`src/rtl/sync_fifo.sv`:
```
// Single-clock FIFO with standard or first-word-fall-through read, exact occupancy,
// programmable almost flags, sticky overflow/underflow and synchronous flush.
module sync_fifo #(
  parameter int DATA_WIDTH = 12,
  parameter int ADDR_WIDTH = 4,
  parameter bit FWFT       = 1'b0,
  parameter int AF_THRESH  = (1 << ADDR_WIDTH) - 2,
  parameter int AE_THRESH  = 2
) (
  input  logic                  i_clk,
  input  logic                  i_rst,
  input  logic                  i_flush,
  input  logic                  i_clr_err,
  input  logic                  i_wr_en,
  input  logic [DATA_WIDTH-1:0] i_wr_data,
  output logic                  o_full,
  output logic                  o_almost_full,
  input  logic                  i_rd_en,
  output logic [DATA_WIDTH-1:0] o_rd_data,
  output logic                  o_rd_valid,
  output logic                  o_rd_empty,
  output logic                  o_almost_empty,
  output logic [ADDR_WIDTH:0]   o_count,
  output logic                  o_overflow,
  output logic                  o_underflow
);
  localparam int DEPTH = 1 << ADDR_WIDTH;
  localparam logic [ADDR_WIDTH:0]   CNT_MAX = (ADDR_WIDTH+1)'(DEPTH);
  localparam logic [ADDR_WIDTH:0]   AF_T    = (ADDR_WIDTH+1)'(AF_THRESH);
  localparam logic [ADDR_WIDTH:0]   AE_T    = (ADDR_WIDTH+1)'(AE_THRESH);
  localparam logic [ADDR_WIDTH:0]   CNT_ONE = (ADDR_WIDTH+1)'(1);
  localparam logic [ADDR_WIDTH-1:0] PTR_ONE = ADDR_WIDTH'(1);

  logic [DATA_WIDTH-1:0] mem_q [DEPTH];
  logic [ADDR_WIDTH-1:0] wr_ptr_q, wr_ptr_d, rd_ptr_q, rd_ptr_d, head_idx;
  logic [ADDR_WIDTH:0]   count_q, count_d, remain;
  logic [DATA_WIDTH-1:0] rd_data_q, rd_data_d;
  logic                  rd_valid_q, rd_valid_d;
  logic                  ovf_q, ovf_d, unf_q, unf_d;
  logic                  empty, full, wr_acc, rd_acc;

  assign empty = (count_q == '0);
  assign full  = (count_q == CNT_MAX);

  always_comb begin
    rd_acc   = i_rd_en && !empty && !i_flush;
    wr_acc   = i_wr_en && (!full || rd_acc) && !i_flush;
    remain   = rd_acc ? count_q - CNT_ONE : count_q;
    head_idx = rd_acc ? rd_ptr_q + PTR_ONE : rd_ptr_q;
    wr_ptr_d = wr_acc ? wr_ptr_q + PTR_ONE : wr_ptr_q;
    rd_ptr_d = head_idx;
    count_d  = count_q;
    if (wr_acc && !rd_acc)      count_d = count_q + CNT_ONE;
    else if (!wr_acc && rd_acc) count_d = count_q - CNT_ONE;
    if (i_flush) begin
      wr_ptr_d = '0;
      rd_ptr_d = '0;
      count_d  = '0;
    end
    rd_valid_d = rd_acc;
    rd_data_d  = rd_data_q;
    if (FWFT) begin
      // Output stage mirrors the post-edge head; when the only remaining word is
      // the one being written, take it straight from the write port.
      if (!i_flush && count_d != '0)
        rd_data_d = (remain == '0) ? i_wr_data : mem_q[head_idx];
    end else if (rd_acc) begin
      rd_data_d = mem_q[rd_ptr_q];
    end
    // Set wins over clear when both land in the same cycle.
    ovf_d = (i_wr_en && full && !rd_acc && !i_flush) || (ovf_q && !i_clr_err);
    unf_d = (i_rd_en && empty && !i_flush) || (unf_q && !i_clr_err);
  end

  always_ff @(posedge i_clk or posedge i_rst) begin
    if (i_rst) begin
      wr_ptr_q   <= '0;
      rd_ptr_q   <= '0;
      count_q    <= '0;
      rd_data_q  <= '0;
      rd_valid_q <= 1'b0;
      ovf_q      <= 1'b0;
      unf_q      <= 1'b0;
    end else begin
      wr_ptr_q   <= wr_ptr_d;
      rd_ptr_q   <= rd_ptr_d;
      count_q    <= count_d;
      rd_data_q  <= rd_data_d;
      rd_valid_q <= rd_valid_d;
      ovf_q      <= ovf_d;
      unf_q      <= unf_d;
    end
  end

  always_ff @(posedge i_clk) begin
    if (wr_acc) mem_q[wr_ptr_q] <= i_wr_data;
  end

  assign o_count        = count_q;
  assign o_full         = full;
  assign o_rd_empty     = empty;
  assign o_almost_full  = (count_q >= AF_T);
  assign o_almost_empty = (count_q <= AE_T);
  assign o_rd_data      = rd_data_q;
  assign o_rd_valid     = FWFT ? !empty : rd_valid_q;
  assign o_overflow     = ovf_q;
  assign o_underflow    = unf_q;
endmodule

```
`config.mk`:
```
export PLATFORM = asap7
export DESIGN_NAME = sync_fifo
export DESIGN_NICKNAME = d
export VERILOG_FILES = /design/src/rtl/sync_fifo.sv
export SDC_FILE = /design/constraint.sdc
export NUM_CORES = 1
export LEC_CHECK = 0
export CAP_MARGIN = 10
export CORE_ASPECT_RATIO = 1.25
export CORE_MARGIN = 2
export CORE_UTILIZATION = 45
export CORNER = WC
export CTS_BUF_LIST = BUFx8_ASAP7_75t_R
export CTS_CLUSTER_SIZE = 40
export DETAILED_ROUTE_END_ITERATION = 7
export DONT_BUFFER_PORTS = 1
export GPL_TIMING_DRIVEN = 0
export PLACE_DENSITY = 0.62
export REMOVE_ABC_BUFFERS = 1
export SLEW_MARGIN = 10
export SYNTH_ARGS = -nofsm -noshare
export SYNTH_HDL_FRONTEND = slang
export SYNTH_SLANG_ARGS = --single-unit
```
`constraint.sdc`:
```
# times in ps, capacitances in fF
create_clock -name i_clk -period 1070 [get_ports i_clk]
set_input_delay 0 -clock i_clk [delete_from_list [all_inputs] [get_ports i_clk]]
set_output_delay 0 -clock i_clk [all_outputs]
set_load 5 [all_outputs]
```
# == Yosys cells after proc, flatten, opt, wreduce, memory -nomap -nowiden ==
# Memories as Yosys holds them, arrays and structs flattened. A register that Yosys moved wholly into a read port is not among the register bits.
# Index checks and enable logic that the tools add are counted.
# totals
regBits,16
ram_bits,192
out_inout_bits,24
memories,1
# op_classes
add_sub_neg,4
n_lt_le_gt_ge,2
n_eq_ne,1
mux,9
reduce_logical,26
# memory_table
name,depth,width,rd,rd_clocked_by_memory_dff,write_ports,line_no,rtl
mem_q,16,12,1,1,1,34,logic [DATA_WIDTH-1:0] mem_q [DEPTH];
# op_table
op,n
4-bit two-way mux,4
5-bit two-way mux,3
1-bit logical AND,13
4-bit by 1-bit adder with 4-bit output (second input constant),2
1-bit zero test,6
5-bit by 1-bit adder with 5-bit output (second input constant),1
5-bit == test (second input constant),1
5-bit by 4-bit greater-or-equal comparator with 1-bit output (second input constant),1
5-bit by 2-bit less-or-equal comparator with 1-bit output (second input constant),1
5-bit zero test,1
5-bit by 1-bit subtractor with 5-bit output (second input constant),1
2-bit nonzero test,2
1-bit logical OR,3
3-bit nonzero test,1
1-bit two-way mux,2

# == Longest topological paths before layout ==
# Gate-level depths: netlist of run 1.
# depth
ltp_word,12
mapped_depth,13

# == Worst setup path after synthesis of run 1 ==
# OpenSTA, ideal clock, no wires.
# synth_path
path_type,register to register
start,register count_q[2] (netlist: o_count[2])
end,register count_q[3] (netlist: o_count[3])
arrival_time_ps,589.8
t_required_ps,1029.7
setup_slack_ps,440.0
stages_incl_launch_ff,14
n_path_buf,2
synth_period_minus_slack_ps,630.0
path_cell_list,DFFASRHQNx1 AND4x1 BUFx6f NAND2x1 INVx1 OR3x1 BUFx2 INVx1 FAx1 FAx1 INVx1 AND4x1 NOR2x1 OAI22x1
# synth_between
word_cells_on_any_way,19
cone_classes,2 x add/sub; 1 x eq/ne; 3 x mux; 13 x reduce/logical
# synth_lines
item,line_no,rtl
start: declaration,36,"logic [ADDR_WIDTH:0] count_q, count_d, remain;"
start signal: assignment,87,count_q <= count_d;
5-bit == test (*),43,assign full = (count_q == CNT_MAX);
via o_full,16,"output logic o_full,"
1-bit zero test (*),47,wr_acc = i_wr_en && (!full || rd_acc) && !i_flush;
1-bit logical OR (*),47,
1-bit logical AND (*) (2 in a row),47,
1-bit logical AND / 1-bit zero test (equally long branches),"53, 54",
5-bit two-way mux / 1-bit logical AND (equally long branches),"53, 54",
5-bit two-way mux / 3-bit nonzero test (equally long branches),n/a,
# The timed path passes the listed nets; every way through them passes the cells marked *. The select of a mux whose other input is x is not followed.
# A chain may end at the register's enable or synchronous reset.

# == Final worst setup path of run 1 ==
# layout_path
start,register count_q[0] (netlist: o_count[0])
end,register count_q[3] (netlist: o_count[3])
# Same word-level chain as after synthesis.

==> results of run 1 <==
==> registers in the layout, indices dropped and copies added (netlist names) <==
name	count
mem_q	192
o_rd_data	12
o_count	5
rd_ptr_q	4
wr_ptr_q	4
o_overflow	1
o_rd_valid	1
o_underflow	1
==> cell usage after synthesis <==
cell | instances | area, um2
NAND2x1 | 284 | 24.8
OA21x2 | 204 | 20.8
DFFHQNx1 | 192 | 56.0
INVx1 | 123 | 5.38
OA211x2 | 88 | 10.3
BUFx2 | 66 | 4.81
OR3x1 | 52 | 4.55
DFFASRHQNx1 | 28 | 10.6
BUFx3 | 19 | 1.66
AND2x2 | 18 | 1.57
AO21x1 | 17 | 1.49
OR4x1 | 17 | 1.74
AND4x1 | 16 | 1.63
BUFx6f | 13 | 1.90
OAI21x1 | 13 | 1.52
AO221x1 | 11 | 1.60
BUFx12f | 10 | 2.62
AND3x1 | 8 | 0.700
BUFx4f | 4 | 0.467
NOR2x1 | 4 | 0.350
XNOR2x2 | 3 | 0.481
AO32x1 | 2 | 0.233
FAx1 | 2 | 0.408
OA31x2 | 2 | 0.437
OR2x2 | 2 | 0.175
AND5x1 | 1 | 0.117
AO211x2 | 1 | 0.233
AOI211x1 | 1 | 0.175
AOI21x1 | 1 | 0.117
INVx2 | 1 | 0.0583
NOR3x1 | 1 | 0.160
OAI22x1 | 1 | 0.146
TIEHIx1 | 1 | 0.0437
XOR2x2 | 1 | 0.160
==> kinds of logic (layout without fill, tap and decap cells) <==
group / after synthesis / in the layout / share of synthesized area (%)
buffers and inverters: 236 / 359 / 10.7
flip-flops: 220 / 220 / 42.3
adder cells (fa/ha/maj): 2 / 2 / 0.259
XOR/XNOR: 4 / 4 / 0.407
other: 1 / 28 / 0.0278
AND/OR/NAND/NOR: 403 / 403 / 22.8
AO/OA/AOI/OAI: 341 / 341 / 23.5
==> worst paths after layout <==
check                           slack [ps]            to  cells after the start
worst max-delay path                   341    o_count[3]                     12
worst min-delay path                     6  o_rd_data[6]                      6
worst max register to register         341    o_count[3]                     12
worst min register to register          97  mem_q[10][1]                      2
max in group asynchronous              953  o_rd_data[4]                      7
min in group i_clk                       8   o_underflow                      5
==> tightest hold or removal path, delay by kind of cell <==
| family | cells | cell delay (ps) |
|---|---|---|
| buffers and inverters | 6 | 172 |
==> through the flow <==
stage | cells | instance area, um2 | hold WS [ps]
final | 1509 | 177 | 6.19
after CTS | 1509 | 177 | 0.754
after global placement | 1274 | 152 | 15.3
after floorplan | 1122 | 147 | 12.0
after detailed placement | 1363 | 164 | 7.62
after global routing | 1509 | 177 | 0.290
==> power by group <==
part           switching (mW)  internal (mW)  leakage (nW)
combinational           0.108          0.122          1400
clock                  0.0669         0.0811           113
sequential             0.0255          0.243           699
==> final cells by class <==
cell class / count / area (um2)
inverters: 124 / 5.47
repair buffers: 187 / 19.2
well taps: 152 / 4.43
flip-flops and latches: 220 / 66.6
fillers: 1758 / 164
multi-input cells: 750 / 73.9
tie cells: 28 / 1.22
clock inverters: 16 / 0.758
clock buffers: 32 / 5.60
==> per-layer routing <==
metal / part of all wire, % / up-vias / GRT usage, %
M1: - / 4220 / -
M2: 42 / 5886 / 17.8
M3: 48 / 471 / 14.9
M4: 7.6 / 60 / 1.41
M5: 2.2 / 0 / 1.57
M6: 0 / 0 / 0
M7: 0 / - / 0
==> impl_metrics.tcl, run 1 <==
set metrics [dict create \
    path_cells "AND4x1 > NAND2x1 > INVx1 > OR3x1 > INVx1 > FAx1 > FAx1 > INVx1 > AND4x1 > NOR2x1 > OAI22x1 > BUFx2" \
    vdd_drop_max_mv 2.99 \
    post_cts_resize_count 0 \
    m4_length_um 245 \
    post-cts-setup-buffers 0 \
    grt_first_pass_wirelength_um 4940 \
    m3WireLength_um 1540 \
    critPathLaunchType "flop" \
    rows 76 \
    netlist-cell-type-count 34 \
    fin_setup_tns_ps 0 \
    vias_per_cell 7.05 \
    fin_crit_ps 729 \
    arrival_ps 814 \
    final_layout_size_suffix_gt1_share_pct 40.2 \
    ys_seq_area_share_pct 42.3 \
    cap_violations 0 \
    grt_pass1_vias 9356 \
    die_y_um 24.9 \
    finalCoreUtilization_pct 51.9 \
    wire_per_inst_um 2.13 \
    startpoint "o_count[0]" \
    worstMarginPinSlew_ps 250 \
    critPathMostFrequentCell "INVx1" \
    total_power_mw 0.648 \
    pre_cts_slack_ps 375 \
    fin_skew_ps 7.43 \
    path_delay_family "simple AND/OR/NAND/NOR gates" \
    clock-sinks 220 \
    slowest_delay_ps 117 \
    wl_m2_um 1360 \
    clock.fmax_ghz 1.37 \
    globalRouteTotalUtil_pct 7.36 \
    postRouteAntennaNets 0 \
    hpwl_um 2210 \
    layout_setup_ws_ps 341 \
    clkTransAtPathRegs_ps 24 \
    drtPass1Iterations 3 \
    die_w_um 20.7 \
    postSynthCellCount 1207 \
    final_common_cell "NAND2x1" \
    grt_max_degree 23 \
    dieArea_um2 516 \
    route.detailed.drc 0 \
    hold_viol 0 \
    slew_headroom_pct 22.0 \
    antennaDiodeCount 0 \
    initial_utilization_pct 46.1 \
    ios 42 \
    htreeDepth 1 \
    port_buffers 0 \
    yosys_warnings 1 \
    routed_wl_um 3210 \
    critPathRequiredTime_ps 1155 \
    nets 1357 \
    worstSetupPathType "reg -> reg" \
    cp-end-kind "flop" \
    layout_common_cells "NAND2x1, OA21x2, DFFHQNx1" \
    gp_congestion 0.528 \
    critPathMaxFanout 8 \
    outcome "complete, no violations" \
    syn_area_per_cell_um2 0.130 \
    setup_viol 0 \
    vias 10637 \
    globalRouteOverflowTotal 0 \
    synthToLayoutAreaGrowth_pct 12.5 \
    hold_buffers 98 \
    cts_root_buffer "BUFx8" \
    power_density_mw_per_mm2 3660 \
    crit_slowest_cell "DFFASRHQNx1" \
    cts_made_buffers 26 \
    min_path_type "in -> async" \
    core_area_um2 341 \
    synth-seq-cells 220 \
    synth_area_um2 157 \
    cts_tree "done" \
    finalMaxSlewViolations 0 \
    grt_setup_unrepaired "no" \
    p_leak_nw 2220 \
    timing.rr.start "o_count[0]" \
    first_iter_violations 181 \
    worstSkewPairLatency_ps 117 \
    path_buf_inv 4 \
    clock_path_buffers 3 \
    finalCritPeriodShare_pct 68.2 \
]
Note: power is estimated with default switching activity, not from simulation.
==> run 2, diff against run 1 <==
- clock period: 1070 -> 721 ps (I/O delays scaled with it)
==> run 2 against run 1 <==
Register-to-register slack got worse by 300 ps. Worst hold slack gained 0.16 ps. Routed wire length barely moved. Clock skew grew 0.33 ps. Cell area is essentially flat. Utilization barely moved. Global-route usage is essentially flat.
==> impl_metrics.tcl, run 2 (same netlist as run 1, synthesis figures left out) <==
set metrics [dict create \
    vdd_drop_max_mv 5.11 \
    wire_per_inst_um 2.13 \
    slowest_delay_ps 116 \
    min_path_type "in -> async" \
    htreeDepth 1 \
    clkTransAtPathRegs_ps 24 \
    largest_reg_flops 192 \
    cts_made_buffers 26 \
    ff_latch_area_um2 66.6 \
    final_common_cell "NAND2x1" \
    multi_input_area_um2 73.9 \
    vias_per_cell 7.07 \
    die_w_um 20.7 \
    worstSkewPairLatency_ps 118 \
    cp-end-kind "flop" \
    grt_max_degree 23 \
    synthToLayoutAreaGrowth_pct 12.5 \
    drtPass1Iterations 4 \
    power_density_mw_per_mm2 5420 \
    grt_pass1_vias 9348 \
    cts_tree "done" \
    finalCoreUtilization_pct 51.9 \
    worstSetupPathType "reg -> reg" \
    path_cells "AND4x2 > NAND2x1 > INVx1 > OR3x1 > INVx1 > FAx1 > FAx1 > INVx1 > AND4x1 > NOR2x1 > OAI22x1" \
    postRouteAntennaNets 0 \
    clock_path_buffers 3 \
    rows 76 \
    globalRouteTotalUtil_pct 7.35 \
    initial_utilization_pct 46.1 \
    cap_violations 0 \
    critPathMaxFanout 8 \
    layout_common_cells "NAND2x1, OA21x2, DFFHQNx1" \
    globalRouteOverflowTotal 0 \
    arrival_ps 763 \
    critPathMostFrequentCell "INVx1" \
    core_area_um2 341 \
    wl_m2_um 1360 \
    top_register "mem_q" \
    holdWs_ps 6.35 \
    grt_setup_unrepaired "no" \
    m4_length_um 239 \
    hold_viol 0 \
    finalCritPeriodShare_pct 94.7 \
    die_y_um 24.9 \
    fin_crit_ps 683 \
    nets 1356 \
    dieArea_um2 516 \
    vias 10669 \
    finalMaxSlewViolations 0 \
    critPathRequiredTime_ps 801 \
    ios 42 \
    cts_root_buffer "BUFx8" \
    m3WireLength_um 1540 \
    antennaDiodeCount 0 \
    outcome "complete, no violations" \
    r2r_slack_ps 38 \
    gp_congestion 0.528 \
    setup_viol 0 \
    critPathLaunchType "flop" \
    grt_first_pass_wirelength_um 4930 \
    crit_slowest_cell "DFFASRHQNx1" \
    first_iter_violations 179 \
    clock.fmax_ghz 1.46 \
    pre_cts_slack_ps 26.2 \
    nFillCells 1759 \
    hpwl_um 2210 \
    layout_setup_ws_ps 37.9 \
    port_buffers 0 \
    slew_headroom_pct 21.3 \
    routed_wl_um 3210 \
    fin_skew_ps 7.76 \
    highest_layer "M5" \
    post-cts-setup-buffers 0 \
    final_layout_size_suffix_gt1_share_pct 40.2 \
    p_leak_nw 2210 \
    route.detailed.drc 0 \
    clock-sinks 220 \
    worstMarginPinSlew_ps 252 \
]
[run 2: metrics by stage]
stage                     instances  area (um2)  power [mW]  setup TNS (ps)
final                          1508         177       0.960               0
after global routing           1508         177       0.993               0
after CTS                      1508         177       0.964               0
after detailed placement       1363         164       0.736               0
after global placement         1274         152       0.703          -19198
after floorplan                1122         147       0.688          -11668
[run 2: final timing paths]
path | start | to | cells after the start
max | o_count[0] | o_count[3] | 11
min | i_rst | o_rd_data[6] | 6
max reg2reg | o_count[0] | o_count[3] | 11
min reg2reg | mem_q[10][1] | mem_q[10][1] | 2
max in group asynchronous | i_rst | o_rd_data[4] | 7
min in group i_clk | i_rd_en | o_underflow | 5
[run 2: where the power goes]
| group | switching, mW | internal, mW | total [mW] | leakage, nW |
|---|---|---|---|---|
| sequential | 0.0379 | 0.361 | 0.399 | 699 |
| combinational | 0.159 | 0.180 | 0.341 | 1400 |
| clock | 0.0993 | 0.120 | 0.220 | 113 |
[run 2: layer usage]
metal  track usage (%)  vias up
M1                   -     4218
M2                17.8     5907
M3                14.9      480
M4                1.41       64
M5                1.61        0
M6                   0        0
M7                   0        -
[run 2: final cells by class]
type                    count  share of cell area, %
repair buffers            186                   10.8
inverters                 124                   3.09
well taps                 152                   2.50
tie cells                  28                  0.692
clock buffers              32                   3.16
flip-flops and latches    220                   37.6
clock inverters            16                  0.428
multi-input cells         750                   41.7
[run 2: timing repair]
action,in CTS,in global routing
resized for setup,0,1
setup endpoints to repair,0,2
endpoints found under the hold margin,245,0
hold buffers,97,0
[run 2: worst max-delay path, delay by kind of cell (launching register included)]
kind,cells,cell delay [ps]
compound gates,1,23
fa+ha+maj,2,122
buf+inv,3,114
flops,1,116
simple gates,5,267
==> run 3, diff against run 2 <==
- ABC_AREA: unset -> 1
==> run 3 against run 2 <==
Cell area is 1.7% lower. Critical path depth is 2 higher. Utilization is 0.65 points higher. Clock skew is 0.21 ps higher. First-iteration DRC count is 24% higher. Global-route usage is 0.29 points higher. Non-clock buffer count is 4 lower. Worst setup slack worse by 7.0 ps. Power is 0.35% lower. Critical path type unchanged. Critical endpoint unchanged. Highest routed layer unchanged.
==> impl_metrics.tcl, run 3 <==
set metrics [dict create \
    globalRouteOverflowTotal 0 \
    worstMarginPinSlew_ps 239 \
    holdPathStages 7 \
    largest_reg_flops 192 \
    core_area_um2 331 \
    holdWs_ps 8.92 \
    finalMaxSlewViolations 0 \
    setup_viol 0 \
    initial_utilization_pct 45.8 \
    top_usage_layer "M2" \
    syn_area_per_cell_um2 0.133 \
    top_register "mem_q" \
    nets 1314 \
    fin_skew_ps 7.97 \
    finalCritPeriodShare_pct 95.7 \
    ys_async_sr_fraction_pct 12.7 \
    worstSkewPairLatency_ps 118 \
    gr-usage-m2_pct 18.4 \
    grt_first_pass_wirelength_um 4960 \
    timing.rr.start "o_count[4]" \
    clock.fmax_ghz 1.45 \
    ios 42 \
    vias 10162 \
    netlist-cell-type-count 37 \
    synth_top_area_cell "DFFHQNx1" \
    synthFlopType "DFFHQNx1" \
    final_common_cell "NOR2x1" \
    cts_root_buffer "BUFx8" \
    clock_path_buffers 3 \
    yosys_warnings 1 \
    nFillCells 1688 \
    slew_headroom_pct 25.3 \
    htreeDepth 1 \
    m4_usage_pct 1.35 \
    grtUsagem3_pct 15.5 \
    postRouteAntennaNets 0 \
    synth.most_common_cell "NOR2x1" \
    worstSetupPathType "reg -> reg" \
    hold-path-endpoint "wr_ptr_q[0]" \
    synth-seq-cells 220 \
    vias_per_cell 6.97 \
    cap_violations 0 \
    routed_wl_um 3230 \
    arrival_ps 773 \
    outcome "complete, no violations" \
    cts_tree "done" \
    hpwl_um 2170 \
    cts_made_buffers 27 \
    synthToLayoutAreaGrowth_pct 14.8 \
    min_path_type "in -> reg" \
    ys_seq_area_share_pct 43.9 \
    drtPass1Iterations 4 \
    globalRouteTotalUtil_pct 7.64 \
    port_buffers 0 \
    yosys-top-cells-count "NOR2x1, AO21x1, DFFHQNx1" \
    critPathRequiredTime_ps 804 \
    dieArea_um2 501 \
    clkTransAtPathRegs_ps 22 \
    route.detailed.drc 0 \
    grt_max_degree 33 \
    fin_setup_tns_ps 0 \
    clock-sinks 220 \
    p_leak_nw 2270 \
    vdd_drop_max_mv 2.72 \
    synth_area_um2 152 \
    r2r_slack_ps 31 \
    dp_cells 1302 \
    rr_endpoint "o_count[3]" \
    postSynthCellCount 1140 \
    critPathMaxFanout 17 \
    hold_start "i_wr_en" \
    synth_area_leaders "DFFHQNx1, NOR2x1, AO21x1" \
    grt_pass1_vias 9225 \
    cp-end-kind "flop" \
    critPathLaunchType "flop" \
    gp_congestion 0.534 \
    first_iter_violations 222 \
    fin_crit_ps 690 \
    final_layout_size_suffix_gt1_share_pct 22.9 \
    die_y_um 24.5 \
    die_w_um 20.4 \
    power_density_mw_per_mm2 5500 \
    rows 75 \
    layout_common_cells "NOR2x1, AO21x1, DFFHQNx1" \
    synth_top_area_share_pct 36.9 \
    hold_viol 0 \
    worst-r2r-cell-count 13 \
    finalNonFillerCells 1458 \
    wire_per_inst_um 2.21 \
    antennaDiodeCount 0 \
]
## run 3: cell types whose count changed after synthesis, sizes merged, moves of 10 or more
cell	before	now
AND4	16	0
OR4	17	0
OAI21	13	28
OA21	204	50
NOR2	4	283
AO221	11	0
OA211	88	0
AOI21	1	68
OR3	52	29
AND2	18	8
INV	124	51
AO21	17	267
BUF	112	84
NAND2	284	15
## run 3: timing repair
item	CTS	global route
setup endpoints to repair	4	1
setup buffers	6	5
hold endpoints to repair	241	0
resized for setup	2	1
hold buffers	102	0
pin swaps	1	2
## run 3: layer usage
| layer | up-vias | part of all wire, % | routed length, um |
|---|---|---|---|
| M7 | - | 0 | 0 |
| M6 | 0 | 0 | 0 |
| M5 | 0 | 2.6 | 84 |
| M4 | 60 | 7.3 | 234 |
| M3 | 406 | 48 | 1560 |
| M2 | 5632 | 42 | 1340 |
| M1 | 4064 | - | - |
## run 3: power breakdown
group / leakage (nW) / switching (mW) / total [mW] / internal, mW
combinational: 1460 / 0.185 / 0.350 / 0.164
sequential: 696 / 0.0331 / 0.394 / 0.361
clock: 107 / 0.0963 / 0.212 / 0.116
total: 2270 / 0.314 / 0.957 / 0.641
## run 3: how the worst max path moves through the flow
stage / startpoint / to / cells after the start
global placement: rd_ptr_q[0] / o_rd_data[4] / 7
detailed placement: o_count[4] / o_count[3] / 13
global route: o_count[4] / o_count[3] / 13
CTS: o_count[4] / o_count[3] / 13
finish: o_count[4] / o_count[3] / 13
floorplan: rd_ptr_q[0] / o_rd_data[0] / 7
## run 3: final cells by class
class / count / area, um2 / share of cell area [%]
clock buffer: 31 / 5.42 / 3.12
clock inverter: 12 / 0.539 / 0.310
inverter: 51 / 2.46 / 1.42
multi-input combinational: 784 / 74.9 / 43.0
sequential: 220 / 66.6 / 38.3
tap: 150 / 4.37 / 2.51
tie: 28 / 1.22 / 0.703
timing repair buffer: 182 / 18.5 / 10.6
## run 3: cells by family (layout without fill, tap and decap cells)
logic type | count (synthesis) | count (layout) | synth area share, %
AO/OA/AOI/OAI | 428 | 428 | 27.8
AND/OR/NAND/NOR | 351 | 351 | 21.0
other | 1 | 28 | 0.0288
flip-flops | 220 | 220 | 43.9
adder cells (fa/ha/maj) | 2 | 2 | 0.269
XOR/XNOR | 3 | 3 | 0.317
buffers and inverters | 135 | 276 | 6.63
## run 3: critical path: stages (launching register included)
cell and delay, ps:
DFFASRHQNx1 99, INVx2 46, NOR2x1 44, AOI21x1 32, BUFx6f 38, BUFx4f 41, INVx5 45, NAND2x2 42
INVx1 30, FAx1 61, FAx1 47, XNOR2x2 53, XOR2x2 41, OAI22x1 21
## run 3: stage by stage
| stage | worst slack [ps] | power [mW] | instance area, um2 | utilization [%] |
|---|---|---|---|---|
| finish | 30.9 | 0.957 | 174 | 52.5 |
| global route | -2.16 | 0.990 | 174 | 52.5 |
| CTS | 4.67 | 0.962 | 174 | 52.4 |
| detailed placement | -136 | 0.739 | 160 | 48.2 |
| global placement | -1367 | 0.752 | 149 | 45.1 |
| floorplan | -788 | 0.701 | 145 | - |
